==> src/rtl/assoc_cache_if.sv <==
// Request/response/evict bundle between a requester and assoc_cache_lru.
// The master modport is the requester side. The slave modport is the cache side.
interface assoc_cache_if #(
    parameter int TAG_WIDTH  = 16,
    parameter int DATA_WIDTH = 32,
    parameter int ENTRIES    = 8
);
    localparam int IDX_W = $clog2(ENTRIES);

    logic                  req_valid;
    logic                  req_ready;
    logic [1:0]            req_op;
    logic [TAG_WIDTH-1:0]  req_tag;
    logic [DATA_WIDTH-1:0] req_data;
    logic                  resp_valid;
    logic                  resp_ready;
    logic                  resp_hit;
    logic [DATA_WIDTH-1:0] resp_data;
    logic                  evict_valid;
    logic [TAG_WIDTH-1:0]  evict_tag;
    logic [DATA_WIDTH-1:0] evict_data;
    logic [IDX_W:0]        occupancy;

    modport master (
        output req_valid, req_op, req_tag, req_data, resp_ready,
        input  req_ready, resp_valid, resp_hit, resp_data,
               evict_valid, evict_tag, evict_data, occupancy
    );

    modport slave (
        input  req_valid, req_op, req_tag, req_data, resp_ready,
        output req_ready, resp_valid, resp_hit, resp_data,
               evict_valid, evict_tag, evict_data, occupancy
    );
endinterface

==> src/rtl/assoc_cache_lru.sv <==
// Fully-associative tag/data cache with true-LRU replacement.
// One operation is outstanding at a time: IDLE -> EXEC|FLUSH -> RESP -> IDLE.
// The op result is registered on leaving EXEC (or on the last FLUSH step).
// resp_valid is raised one cycle later, so a response arrives 2 edges after accept.
module assoc_cache_lru #(
    parameter int TAG_WIDTH  = 16,
    parameter int DATA_WIDTH = 32,
    parameter int ENTRIES    = 8
) (
    input logic           clk,
    input logic           rst,
    assoc_cache_if.slave  bus
);
    localparam int IDX_W = $clog2(ENTRIES);
    localparam logic [1:0] OP_FLUSH = 2'b00;
    localparam logic [1:0] OP_READ  = 2'b01;
    localparam logic [1:0] OP_WRITE = 2'b10;
    localparam logic [1:0] OP_INVAL = 2'b11;
    localparam logic [IDX_W-1:0] LAST_IDX = IDX_W'(ENTRIES - 1);

    typedef enum logic [1:0] {S_IDLE, S_EXEC, S_FLUSH, S_RESP} state_t;
    state_t state_r, state_nx_s;

    logic [1:0]            op_r;
    logic [TAG_WIDTH-1:0]  tag_r;
    logic [DATA_WIDTH-1:0] data_r;
    logic [IDX_W-1:0]      flush_idx_r;
    logic [ENTRIES-1:0]    valid_r, valid_nx_s;
    logic [IDX_W-1:0]      age_r    [ENTRIES];
    logic [IDX_W-1:0]      age_nx_s [ENTRIES];
    logic [TAG_WIDTH-1:0]  tag_mem_r  [ENTRIES];
    logic [DATA_WIDTH-1:0] data_mem_r [ENTRIES];

    logic                  resp_valid_r, resp_hit_r, evict_valid_r;
    logic [DATA_WIDTH-1:0] resp_data_r, evict_data_r;
    logic [TAG_WIDTH-1:0]  evict_tag_r;
    logic [IDX_W:0]        occ_r;

    logic                  accept_s, resp_done_s;
    logic                  hit_s, free_s, touch_s, wr_s, res_hit_s, res_evict_s;
    logic [IDX_W-1:0]      hit_idx_s, free_idx_s, victim_idx_s, touch_idx_s, wr_idx_s;
    logic [DATA_WIDTH-1:0] res_data_s;

    // Population count of a valid vector; result fits 0..ENTRIES.
    function automatic logic [IDX_W:0] count_valid(input logic [ENTRIES-1:0] v);
        logic [IDX_W:0] n;
        n = '0;
        for (int i = 0; i < ENTRIES; i++) begin
            n = n + {{IDX_W{1'b0}}, v[i]};
        end
        return n;
    endfunction

    assign accept_s    = bus.req_valid && (state_r == S_IDLE);
    assign resp_done_s = (state_r == S_RESP) && resp_valid_r && bus.resp_ready;

    assign bus.req_ready   = (state_r == S_IDLE);
    assign bus.resp_valid  = resp_valid_r;
    assign bus.resp_hit    = resp_hit_r;
    assign bus.resp_data   = resp_data_r;
    assign bus.evict_valid = evict_valid_r;
    assign bus.evict_tag   = evict_tag_r;
    assign bus.evict_data  = evict_data_r;
    assign bus.occupancy   = occ_r;

    // Next-state logic for the op sequencer.
    always_comb begin
        state_nx_s = state_r;
        case (state_r)
            S_IDLE: begin
                if (accept_s) begin
                    state_nx_s = (bus.req_op == OP_FLUSH) ? S_FLUSH : S_EXEC;
                end else begin
                    state_nx_s = S_IDLE;
                end
            end
            S_EXEC:  state_nx_s = S_RESP;
            S_FLUSH: begin
                if (flush_idx_r == LAST_IDX) begin
                    state_nx_s = S_RESP;
                end else begin
                    state_nx_s = S_FLUSH;
                end
            end
            S_RESP: begin
                if (resp_done_s) begin
                    state_nx_s = S_IDLE;
                end else begin
                    state_nx_s = S_RESP;
                end
            end
            default: state_nx_s = S_IDLE;
        endcase
    end

    // Parallel tag match, lowest free line and LRU victim search.
    always_comb begin
        hit_s        = 1'b0;
        hit_idx_s    = '0;
        free_s       = 1'b0;
        free_idx_s   = '0;
        victim_idx_s = '0;
        for (int i = 0; i < ENTRIES; i++) begin
            if (valid_r[i] && (tag_mem_r[i] == tag_r)) begin
                hit_s     = 1'b1;
                hit_idx_s = IDX_W'(i);
            end
            if (age_r[i] == LAST_IDX) begin
                victim_idx_s = IDX_W'(i);
            end
        end
        // Scan downwards so the lowest invalid index wins.
        for (int i = ENTRIES - 1; i >= 0; i--) begin
            if (!valid_r[i]) begin
                free_s     = 1'b1;
                free_idx_s = IDX_W'(i);
            end
        end
    end

    // Op decode: array writes, valid updates, LRU touch and response values.
    always_comb begin
        valid_nx_s  = valid_r;
        touch_s     = 1'b0;
        touch_idx_s = '0;
        wr_s        = 1'b0;
        wr_idx_s    = '0;
        res_hit_s   = 1'b0;
        res_data_s  = '0;
        res_evict_s = 1'b0;
        if (state_r == S_EXEC) begin
            case (op_r)
                OP_READ: begin
                    res_hit_s   = hit_s;
                    touch_s     = hit_s;
                    touch_idx_s = hit_idx_s;
                    res_data_s  = hit_s ? data_mem_r[hit_idx_s] : '0;
                end
                OP_WRITE: begin
                    res_hit_s  = hit_s;
                    res_data_s = data_r;
                    wr_s       = 1'b1;
                    touch_s    = 1'b1;
                    if (hit_s) begin
                        wr_idx_s = hit_idx_s;
                    end else if (free_s) begin
                        wr_idx_s             = free_idx_s;
                        valid_nx_s[free_idx_s] = 1'b1;
                    end else begin
                        wr_idx_s    = victim_idx_s;
                        res_evict_s = 1'b1;
                    end
                    touch_idx_s = wr_idx_s;
                end
                OP_INVAL: begin
                    res_hit_s = hit_s;
                    if (hit_s) begin
                        valid_nx_s[hit_idx_s] = 1'b0;
                        res_data_s            = data_mem_r[hit_idx_s];
                    end else begin
                        res_data_s = '0;
                    end
                end
                default: res_hit_s = 1'b0;
            endcase
        end else if (state_r == S_FLUSH) begin
            valid_nx_s[flush_idx_r] = 1'b0;
        end else begin
            valid_nx_s = valid_r;
        end
    end

    // LRU ages after a touch: younger lines age by one, touched line becomes MRU.
    always_comb begin
        for (int j = 0; j < ENTRIES; j++) begin
            age_nx_s[j] = age_r[j];
        end
        if (touch_s) begin
            for (int j = 0; j < ENTRIES; j++) begin
                if (age_r[j] < age_r[touch_idx_s]) begin
                    age_nx_s[j] = age_r[j] + IDX_W'(1);
                end else begin
                    age_nx_s[j] = age_r[j];
                end
            end
            age_nx_s[touch_idx_s] = '0;
        end else begin
            age_nx_s[0] = age_r[0];
        end
    end

    // State register.
    always_ff @(posedge clk or posedge rst) begin
        if (rst) begin
            state_r <= S_IDLE;
        end else begin
            state_r <= state_nx_s;
        end
    end

    // Request capture, valid/age/occupancy bookkeeping and registered response.
    always_ff @(posedge clk or posedge rst) begin
        if (rst) begin
            op_r          <= 2'b00;
            tag_r         <= '0;
            data_r        <= '0;
            flush_idx_r   <= '0;
            valid_r       <= '0;
            for (int i = 0; i < ENTRIES; i++) begin
                age_r[i] <= IDX_W'(i);
            end
            occ_r         <= '0;
            resp_valid_r  <= 1'b0;
            resp_hit_r    <= 1'b0;
            resp_data_r   <= '0;
            evict_valid_r <= 1'b0;
            evict_tag_r   <= '0;
            evict_data_r  <= '0;
        end else begin
            valid_r <= valid_nx_s;
            for (int i = 0; i < ENTRIES; i++) begin
                age_r[i] <= age_nx_s[i];
            end
            occ_r <= count_valid(valid_nx_s);
            if (accept_s) begin
                op_r        <= bus.req_op;
                tag_r       <= bus.req_tag;
                data_r      <= bus.req_data;
                flush_idx_r <= '0;
            end else if (state_r == S_FLUSH) begin
                flush_idx_r <= flush_idx_r + IDX_W'(1);
            end else begin
                flush_idx_r <= flush_idx_r;
            end
            if (state_r == S_EXEC) begin
                resp_hit_r    <= res_hit_s;
                resp_data_r   <= res_data_s;
                evict_valid_r <= res_evict_s;
                if (res_evict_s) begin
                    evict_tag_r  <= tag_mem_r[victim_idx_s];
                    evict_data_r <= data_mem_r[victim_idx_s];
                end
            end else if ((state_r == S_FLUSH) && (state_nx_s == S_RESP)) begin
                resp_hit_r    <= 1'b0;
                resp_data_r   <= '0;
                evict_valid_r <= 1'b0;
            end else if (resp_done_s) begin
                evict_valid_r <= 1'b0;
            end
            if ((state_r == S_RESP) && !resp_valid_r) begin
                resp_valid_r <= 1'b1;
            end else if (resp_done_s) begin
                resp_valid_r <= 1'b0;
            end else begin
                resp_valid_r <= resp_valid_r;
            end
        end
    end

    // Tag/data storage; contents are qualified by valid_r so no reset is needed.
    always_ff @(posedge clk) begin
        if (wr_s) begin
            tag_mem_r[wr_idx_s]  <= tag_r;
            data_mem_r[wr_idx_s] <= data_r;
        end
    end
endmodule

==> src/flat_wrapper.sv <==
// flat-port wrapper written by rule: the top's interface ports become plain ports
module assoc_cache_lru_flat 
#(
    parameter int TAG_WIDTH  = 16,
    parameter int DATA_WIDTH = 32,
    parameter int ENTRIES    = 8
)
  (clk, rst, bus_req_valid, bus_req_op, bus_req_tag, bus_req_data, bus_resp_ready, bus_req_ready, bus_resp_valid, bus_resp_hit, bus_resp_data, bus_evict_valid, bus_evict_tag, bus_evict_data, bus_occupancy);
  assoc_cache_if #(.TAG_WIDTH(TAG_WIDTH), .DATA_WIDTH(DATA_WIDTH), .ENTRIES(ENTRIES)) bus_i ();
  input logic clk;
  input logic rst;
  input wire logic [$bits(bus_i.req_valid)-1:0] bus_req_valid;
  input wire logic [$bits(bus_i.req_op)-1:0] bus_req_op;
  input wire logic [$bits(bus_i.req_tag)-1:0] bus_req_tag;
  input wire logic [$bits(bus_i.req_data)-1:0] bus_req_data;
  input wire logic [$bits(bus_i.resp_ready)-1:0] bus_resp_ready;
  output wire logic [$bits(bus_i.req_ready)-1:0] bus_req_ready;
  output wire logic [$bits(bus_i.resp_valid)-1:0] bus_resp_valid;
  output wire logic [$bits(bus_i.resp_hit)-1:0] bus_resp_hit;
  output wire logic [$bits(bus_i.resp_data)-1:0] bus_resp_data;
  output wire logic [$bits(bus_i.evict_valid)-1:0] bus_evict_valid;
  output wire logic [$bits(bus_i.evict_tag)-1:0] bus_evict_tag;
  output wire logic [$bits(bus_i.evict_data)-1:0] bus_evict_data;
  output wire logic [$bits(bus_i.occupancy)-1:0] bus_occupancy;
  assign bus_i.req_valid = bus_req_valid;
  assign bus_i.req_op = bus_req_op;
  assign bus_i.req_tag = bus_req_tag;
  assign bus_i.req_data = bus_req_data;
  assign bus_i.resp_ready = bus_resp_ready;
  assign bus_req_ready = bus_i.req_ready;
  assign bus_resp_valid = bus_i.resp_valid;
  assign bus_resp_hit = bus_i.resp_hit;
  assign bus_resp_data = bus_i.resp_data;
  assign bus_evict_valid = bus_i.evict_valid;
  assign bus_evict_tag = bus_i.evict_tag;
  assign bus_evict_data = bus_i.evict_data;
  assign bus_occupancy = bus_i.occupancy;
  assoc_cache_lru #(.TAG_WIDTH(TAG_WIDTH), .DATA_WIDTH(DATA_WIDTH), .ENTRIES(ENTRIES)) u_core (.clk(clk), .rst(rst), .bus(bus_i));
endmodule
==> config.mk <==
export PLATFORM = ihp-sg13g2
export DESIGN_NAME = assoc_cache_lru_flat
export DESIGN_NICKNAME = d
export VERILOG_FILES = /design/src/rtl/assoc_cache_if.sv /design/src/rtl/assoc_cache_lru.sv /design/src/flat_wrapper.sv
export SDC_FILE = /design/constraint.sdc
export NUM_CORES = 1
export LEC_CHECK = 0
export CORE_UTILIZATION = 37
export CTS_BUF_LIST = sg13g2_buf_8
export DETAILED_ROUTE_END_ITERATION = 12
export DONT_BUFFER_PORTS = 1
export GPL_TIMING_DRIVEN = 0
export PLACE_DENSITY = 0.55
export SLEW_MARGIN = 20
export SYNTH_ARGS = -nofsm -noshare
export SYNTH_HDL_FRONTEND = slang
export SYNTH_SLANG_ARGS = --single-unit
==> constraint.sdc <==
create_clock -name clk -period 3.72 [get_ports clk]
set_input_delay 0.186 -clock clk [delete_from_list [all_inputs] [get_ports clk]]
set_output_delay 0.186 -clock clk [all_outputs]
set_load 0.05 [all_outputs]
==> flow_summary.json, run 1 <==
{
  "clockRootBuffer": "buf_8",
  "synthCells": 2617,
  "cp.arrival_ns": 3.84,
  "grt_pass1_vias": 23671,
  "initial_core_util_pct": 37.5,
  "path_class": "reg2reg",
  "htree_levels": 4,
  "end_kind": "flip-flop",
  "drv_cap": 0,
  "syn-cell-area_sq_mm": 0.0554,
  "hold_slack_ns": 0.248,
  "fin_crit_sh_pct": 96.3,
  "path_delay_family": "buffers and inverters",
  "antenna_found_initial": 1,
  "ant_nets": 0,
  "crit_path_max_fanout": 8,
  "die_area_sq_mm": 0.178,
  "first_pass_iters": 5,
  "finish.instance_area_sq_mm": 0.0630,
  "outcome": "finished, violations left",
  "ys.flop_type": "dfrbpq_1",
  "drv_fanout": 2,
  "die_h_um": 422,
  "io_pins": 142,
  "rsz0062_at_grt": "false",
  "synth.avg_cell_area_sq_um": 21.2,
  "powerDensity_mw_per_mm2": 274,
  "failed_checks": "max-fanout violations",
  "min_path_type": "in2async",
  "synth.top_cell.area_share_pct": 49.4,
  "hold_viol": 0,
  "clock_path_buffers": 3,
  "yosysWarnings": 1,
  "core_area_sq_mm": 0.148,
  "leakage_uw": 5.64,
  "synth_seq_area_share_pct": 49.4,
  "area.sequential_sq_mm": 0.0273,
  "synth_top_area_cell": "dfrbpq_1",
  "start_kind": "flip-flop",
  "synth_commonest_cells": "558 x dfrbpq_1, 473 x mux2_1, 186 x buf_1, 164 x nand2_1, 133 x a21oi_1",
  "drt_iter0_drc": 1298,
  "num_rows": 101,
  "nets": 3421,
  "crit_path_max_incr_delay_ns": 0.23,
  "worst_pin_slew_ns": 0.616,
  "skew_ns": 0.0208,
  "max_freq_ghz": 0.279,
  "cp_num_buf_inv": 13,
  "ys_ff_latch": 558,
  "grt_overflow": 0,
  "cts.sinks": 558,
  "taps": 0,
  "synth_most_common_cell": "dfrbpq_1",
  "viasPerCell": 6.70,
  "cts_buffers": 87,
  "clk_pin_slew_ns": 0.04,
  "insertion_delay_ns": 0.39,
  "groute.usage.overall_pct": 10.8,
  "ir_drop_uv": 7660,
  "layout-drive-gt1-share_pct": 7.94,
  "wl_per_cell_um": 44.4,
  "synth_area_leaders": "dfrbpq_1 49%, mux2_1 15%, mux4_1 8.9%",
  "slew_headroom_pct": 75.4,
  "dpl_cell_area_sq_mm": 0.0598,
  "multiInputGateArea_sq_mm": 0.0248,
  "slowest_stage": "a221oi_1",
  "wl_um": 150000,
  "fill_cells": 8657,
  "vias": 22616,
  "drcViolationCount": 0,
  "setup_viol": 0,
  "hpwl_um": 119000,
  "worstPathRequired_ns": 3.98,
  "path_cells": "buf_8, buf_2, buf_4, buf_2, xnor2_1, nand4_1, nor3_1, a22oi_1, buf_4, and4_1, buf_4, o21ai_1, a221oi_1, buf_8, buf_1, buf_1, buf_1, a21o_1, buf_8, buf_4, buf_1, a21oi_1, a221oi_1, nand3b_1",
  "cts_tree": "done",
  "grt_max_degree": 17,
  "fin_crit_ns": 3.58,
  "yosysUniqueCellTypes": 41,
  "gp_congestion": 0.516,
  "slew_violations": 0,
  "dieWidth_um": 422,
  "synthToLayoutAreaGrowth_pct": 13.8,
  "port_buffers": 0,
  "grt_pass1_wl_um": 210000
}
-- worst paths after layout --
path / slack [ns] / from / cells past startpoint / end
setup / recovery: 0.14 / u_core.tag_r[14] / 24 / u_core.age_r[6]
hold / removal: 0.25 / rst / 2 / u_core.age_r[4]
setup reg to reg: 0.14 / u_core.tag_r[14] / 24 / u_core.age_r[6]
hold reg to reg: 0.33 / u_core.data_mem_r[0][5] / 1 / u_core.data_mem_r[0][5]
max in group asynchronous: 2.44 / rst / 6 / u_core.bus.occupancy[2]
min in group clk: 0.26 / bus_req_valid / 4 / u_core.state_r[0]
-- power breakdown --
group          total, uW  switching, uW  internal [uW]
registers          10000            650           9360
clock network       3530           1610           1920
logic               3720           2230           1500
-- registers in the layout, summed over array words and instances (netlist names) --
signal and flops:
u_core.bus.resp_hit 1, u_core.data_r 32, u_core.bus.evict_valid 1, u_core.op_r 2, u_core.state_r 2, u_core.bus.evict_data 32
u_core.bus.resp_valid 1, u_core.bus.resp_data 32, u_core.valid_r 8, u_core.tag_r 16, u_core.bus.occupancy 4, u_core.bus.evict_tag 16
u_core.flush_idx_r 3, u_core.data_mem_r 256, u_core.age_r 24, u_core.tag_mem_r 128
-- what timing repair did --
item | CTS | global route
hold buffers | 54 | 0
pin swaps | 1 | 4
gates resized for setup | 4 | 13
endpoints found under the setup margin | 17 | 122
setup buffers | 0 | 5
hold endpoints to repair | 54 | 0
-- cell usage in the layout (no fill, tap or decap), types with 7 or more instances in the layout --
master	count
nand4_1	55
dfrbpq_1	558
or2_1	16
xor2_1	22
nand2_1	163
o21ai_1	100
nand3b_1	8
buf_1	394
buf_8	122
buf_4	37
nor3_1	23
tiehi	384
mux4_1	130
nor2b_1	11
dlygate4sd3_1	54
mux2_1	473
nor4_1	12
or4_1	7
buf_2	68
a21oi_1	133
xnor2_1	119
and3_1	10
nor3_2	8
inv_1	43
a21o_1	14
nand3_1	47
nor4_2	11
a22oi_1	57
and2_1	80
nand2b_1	12
nor2_1	126
a221oi_1	46
-- cell families (layout without fill, tap and decap cells) --
group | after synthesis | count (layout) | synth area share (%)
AND/OR/NAND/NOR | 612 | 612 | 9.97
multiplexers | 603 | 603 | 24.4
flip-flops | 558 | 558 | 49.4
AO/OA/AOI/OAI | 359 | 359 | 6.70
buffers and inverters | 343 | 720 | 5.82
XOR/XNOR | 141 | 141 | 3.70
other | 1 | 385 | 0.0131
-- worst register-to-register path, delay by kind of cell, from the launching register on --
| kind | cells | stage delay [ns] |
|---|---|---|
| buffers and inverters | 13 | 1.72 |
| AO/OA/AOI/OAI | 6 | 0.93 |
| AND/OR/NAND/NOR | 4 | 0.43 |
| flip-flops | 1 | 0.19 |
| XOR/XNOR | 1 | 0.18 |
-- area by class of cell --
cell class              instances  area share (%)
multi-input cells            1715            39.4
repair buffers                278            4.02
clock buffers                  97            3.63
flip-flops and latches        558            43.4
tie cells                     384            4.42
clock inverters                 2          0.0173
inverters                      42           0.366
plain buffers                 301            4.75
diodes                          1         0.00864
-- routing by layer --
layer / GRT usage [%] / wire, um
Metal2: 24.2 / 72500
Metal3: 18.7 / 71900
Metal5: 0.0153 / 230
Metal4: 0.530 / 5380
-- through the flow --
stage	util, %	instances	setup TNS [ns]	setup WS (ns)	total power, uW
6_report	42.7	3378	0	0.138	17300
3_3_place_gp	39.4	3000	-220.43	-1.49	13500
4_1_cts	42.7	3372	0	0.00977	17200
3_5_place_dp	40.5	3219	-1.12	-0.126	13700
2_1_floorplan	-	3000	0	0.369	12400
5_1_grt	42.7	3377	0	0.0127	17900
Power figures use the tool's default switching activity.
==> run 2, diff against run 1 <==
CORE_UTILIZATION = 50   (was 37)
CTS_BUF_LIST = sg13g2_buf_4   (was sg13g2_buf_8)
PLACE_DENSITY = 0.69   (was 0.55)
SLEW_MARGIN = not set   (was 20)
==> flow_summary.json, run 2 (synthesis gave the netlist of run 1 again) <==
{
  "outcome": "finished, violations left",
  "failed_checks": "max-fanout violations",
  "diodes": 0,
  "die_h_um": 368,
  "drv_cap": 0,
  "grt_max_degree": 17,
  "drt_iter0_drc": 1521,
  "worst_pin_slew_ns": 0.623,
  "largest-register": "u_core.data_mem_r",
  "mostFrequentLayoutCell": "dfrbpq_1",
  "leakage_uw": 3.25,
  "wirelength_metal2_um": 67000,
  "path_cells": "buf_16, buf_1, xor2_1, or4_1, nor3_2, nand2_1, o21ai_1, buf_2, a22oi_1, a221oi_1, buf_8, buf_1, a221oi_1, a22oi_1, buf_4, buf_2, buf_8, buf_1, nand2_1, o21ai_1, nand2_1",
  "first_pass_iters": 5,
  "worstPathRequired_ns": 4.17,
  "gp_congestion": 0.560,
  "min_path_type": "in2reg",
  "cts_tree": "done",
  "wl_metal4_um": 7170,
  "grt_pass1_wl_um": 201000,
  "rsz0062_at_grt": "false",
  "setup_viol": 0,
  "clock_path_buffers": 3,
  "fin_crit_sh_pct": 96.3,
  "wl_per_cell_um": 40.5,
  "top_layer": "Metal5",
  "drv_fanout": 1,
  "slew_violations": 0,
  "num_rows": 87,
  "skew_ns": 0.0276,
  "hold_viol": 0,
  "hpwl_um": 111000,
  "grt_pass1_vias": 24055,
  "insertion_delay_ns": 0.56,
  "groute.usage.overall_pct": 13.2,
  "drcViolationCount": 0,
  "reg.largest.list": "u_core.data_mem_r (256), u_core.tag_mem_r (128)",
  "ir_drop_uv": 8610,
  "cp_num_buf_inv": 9,
  "cts.sinks": 558,
  "wl_um": 140000,
  "clk_pin_slew_ns": 0.05,
  "vias": 23514,
  "largest_reg_flops": 256,
  "ant_nets": 0,
  "slew_headroom_pct": 75.2,
  "nets": 3451,
  "grt_overflow": 0,
  "start_kind": "flip-flop",
  "layout-drive-gt1-share_pct": 8.92,
  "fill_cells": 5567,
  "htree_levels": 4,
  "path_class": "reg2reg",
  "finish.instance_area_sq_mm": 0.0629,
  "core_area_sq_mm": 0.109,
  "slowest_stage": "a221oi_1",
  "path_delay_family": "buffers and inverters",
  "powerDensity_mw_per_mm2": 264,
  "crit_path_max_fanout": 8,
  "setup-tns-final_ns": 0,
  "cp.arrival_ns": 4.03,
  "die_area_sq_mm": 0.135,
  "max_freq_ghz": 0.279,
  "synthToLayoutAreaGrowth_pct": 13.6,
  "taps": 0,
  "layout_common_cells": "558 x dfrbpq_1, 473 x mux2_1, 395 x buf_1, 384 x tiehi, 167 x buf_4",
  "crit_path_max_incr_delay_ns": 0.26,
  "fin_crit_ns": 3.58,
  "dpl_cell_area_sq_mm": 0.0597,
  "port_buffers": 0,
  "hold_slack_ns": 0.114,
  "initial_core_util_pct": 50.7,
  "cts_buffers": 116,
  "metal3WireLength_um": 65400,
  "io_pins": 142,
  "dieWidth_um": 368,
  "power_uw": 16600,
  "clockRootBuffer": "buf_4",
  "viasPerCell": 6.79,
  "end_kind": "flip-flop",
  "antenna_found_initial": 1
}
-- run 2: power breakdown --
part	switching, uW	internal (uW)
clock network	1560	1320
registers	657	9330
logic	2200	1510
-- run 2: tightest hold or removal path, cell delays in order --
cell      delay [ns]
nand2_1         0.03
buf_1           0.22
nor2_1          0.10
nand3b_1        0.08
-- run 2: area by class of cell --
type	count	area (sq um)	share of cell area, %
sequential	558	27300	43.5
inverter	42	230	0.366
buffer	301	2990	4.76
clock buffer	129	1870	2.98
clock inverter	55	325	0.516
timing repair buffer	279	2550	4.05
tie	384	2790	4.43
multi-input combinational	1715	24800	39.4
-- run 2: per-layer routing --
metal	global-route usage, %	vias up
Metal1	-	11225
Metal2	30.4	11289
Metal3	22.3	956
Metal4	0.767	44
Metal5	0.140	-
-- run 2: path summary, 6_finish.rpt --
path | start | end | slack (ns) | cells after the start
hold reg to reg | u_core.data_mem_r[2][10] | u_core.data_mem_r[2][10] | 0.33 | 1
setup reg to reg | u_core.tag_r[12] | u_core.age_r[8] | 0.14 | 21
hold / removal | bus_req_valid | u_core.state_r[0] | 0.11 | 4
min in group asynchronous | rst | u_core.age_r[5] | 0.17 | 2
max in group asynchronous | rst | u_core.data_r[30] | 2.70 | 5
setup / recovery | u_core.tag_r[12] | u_core.age_r[8] | 0.14 | 21
-- run 2: repair_timing --
item | CTS | global route
pin swaps | 1 | 6
endpoints found under the hold margin | 57 | 0
endpoints found under the setup margin | 26 | 72
resized for setup | 4 | 9
gates cloned | 0 | 0
setup buffers | 1 | 6
hold buffers | 54 | 0
-- run 2: stage by stage --
| stage | setup slack [ns] | utilization, % | cells |
|---|---|---|---|
| after global routing | 0.000164 | 57.6 | 3463 |
| after detailed placement | -0.141 | 54.7 | 3218 |
| after global placement | -1.38 | 53.2 | 3000 |
| final | 0.138 | 57.6 | 3463 |
| after CTS | 0.00114 | 57.5 | 3457 |
| after floorplan | 0.369 | - | 3000 |
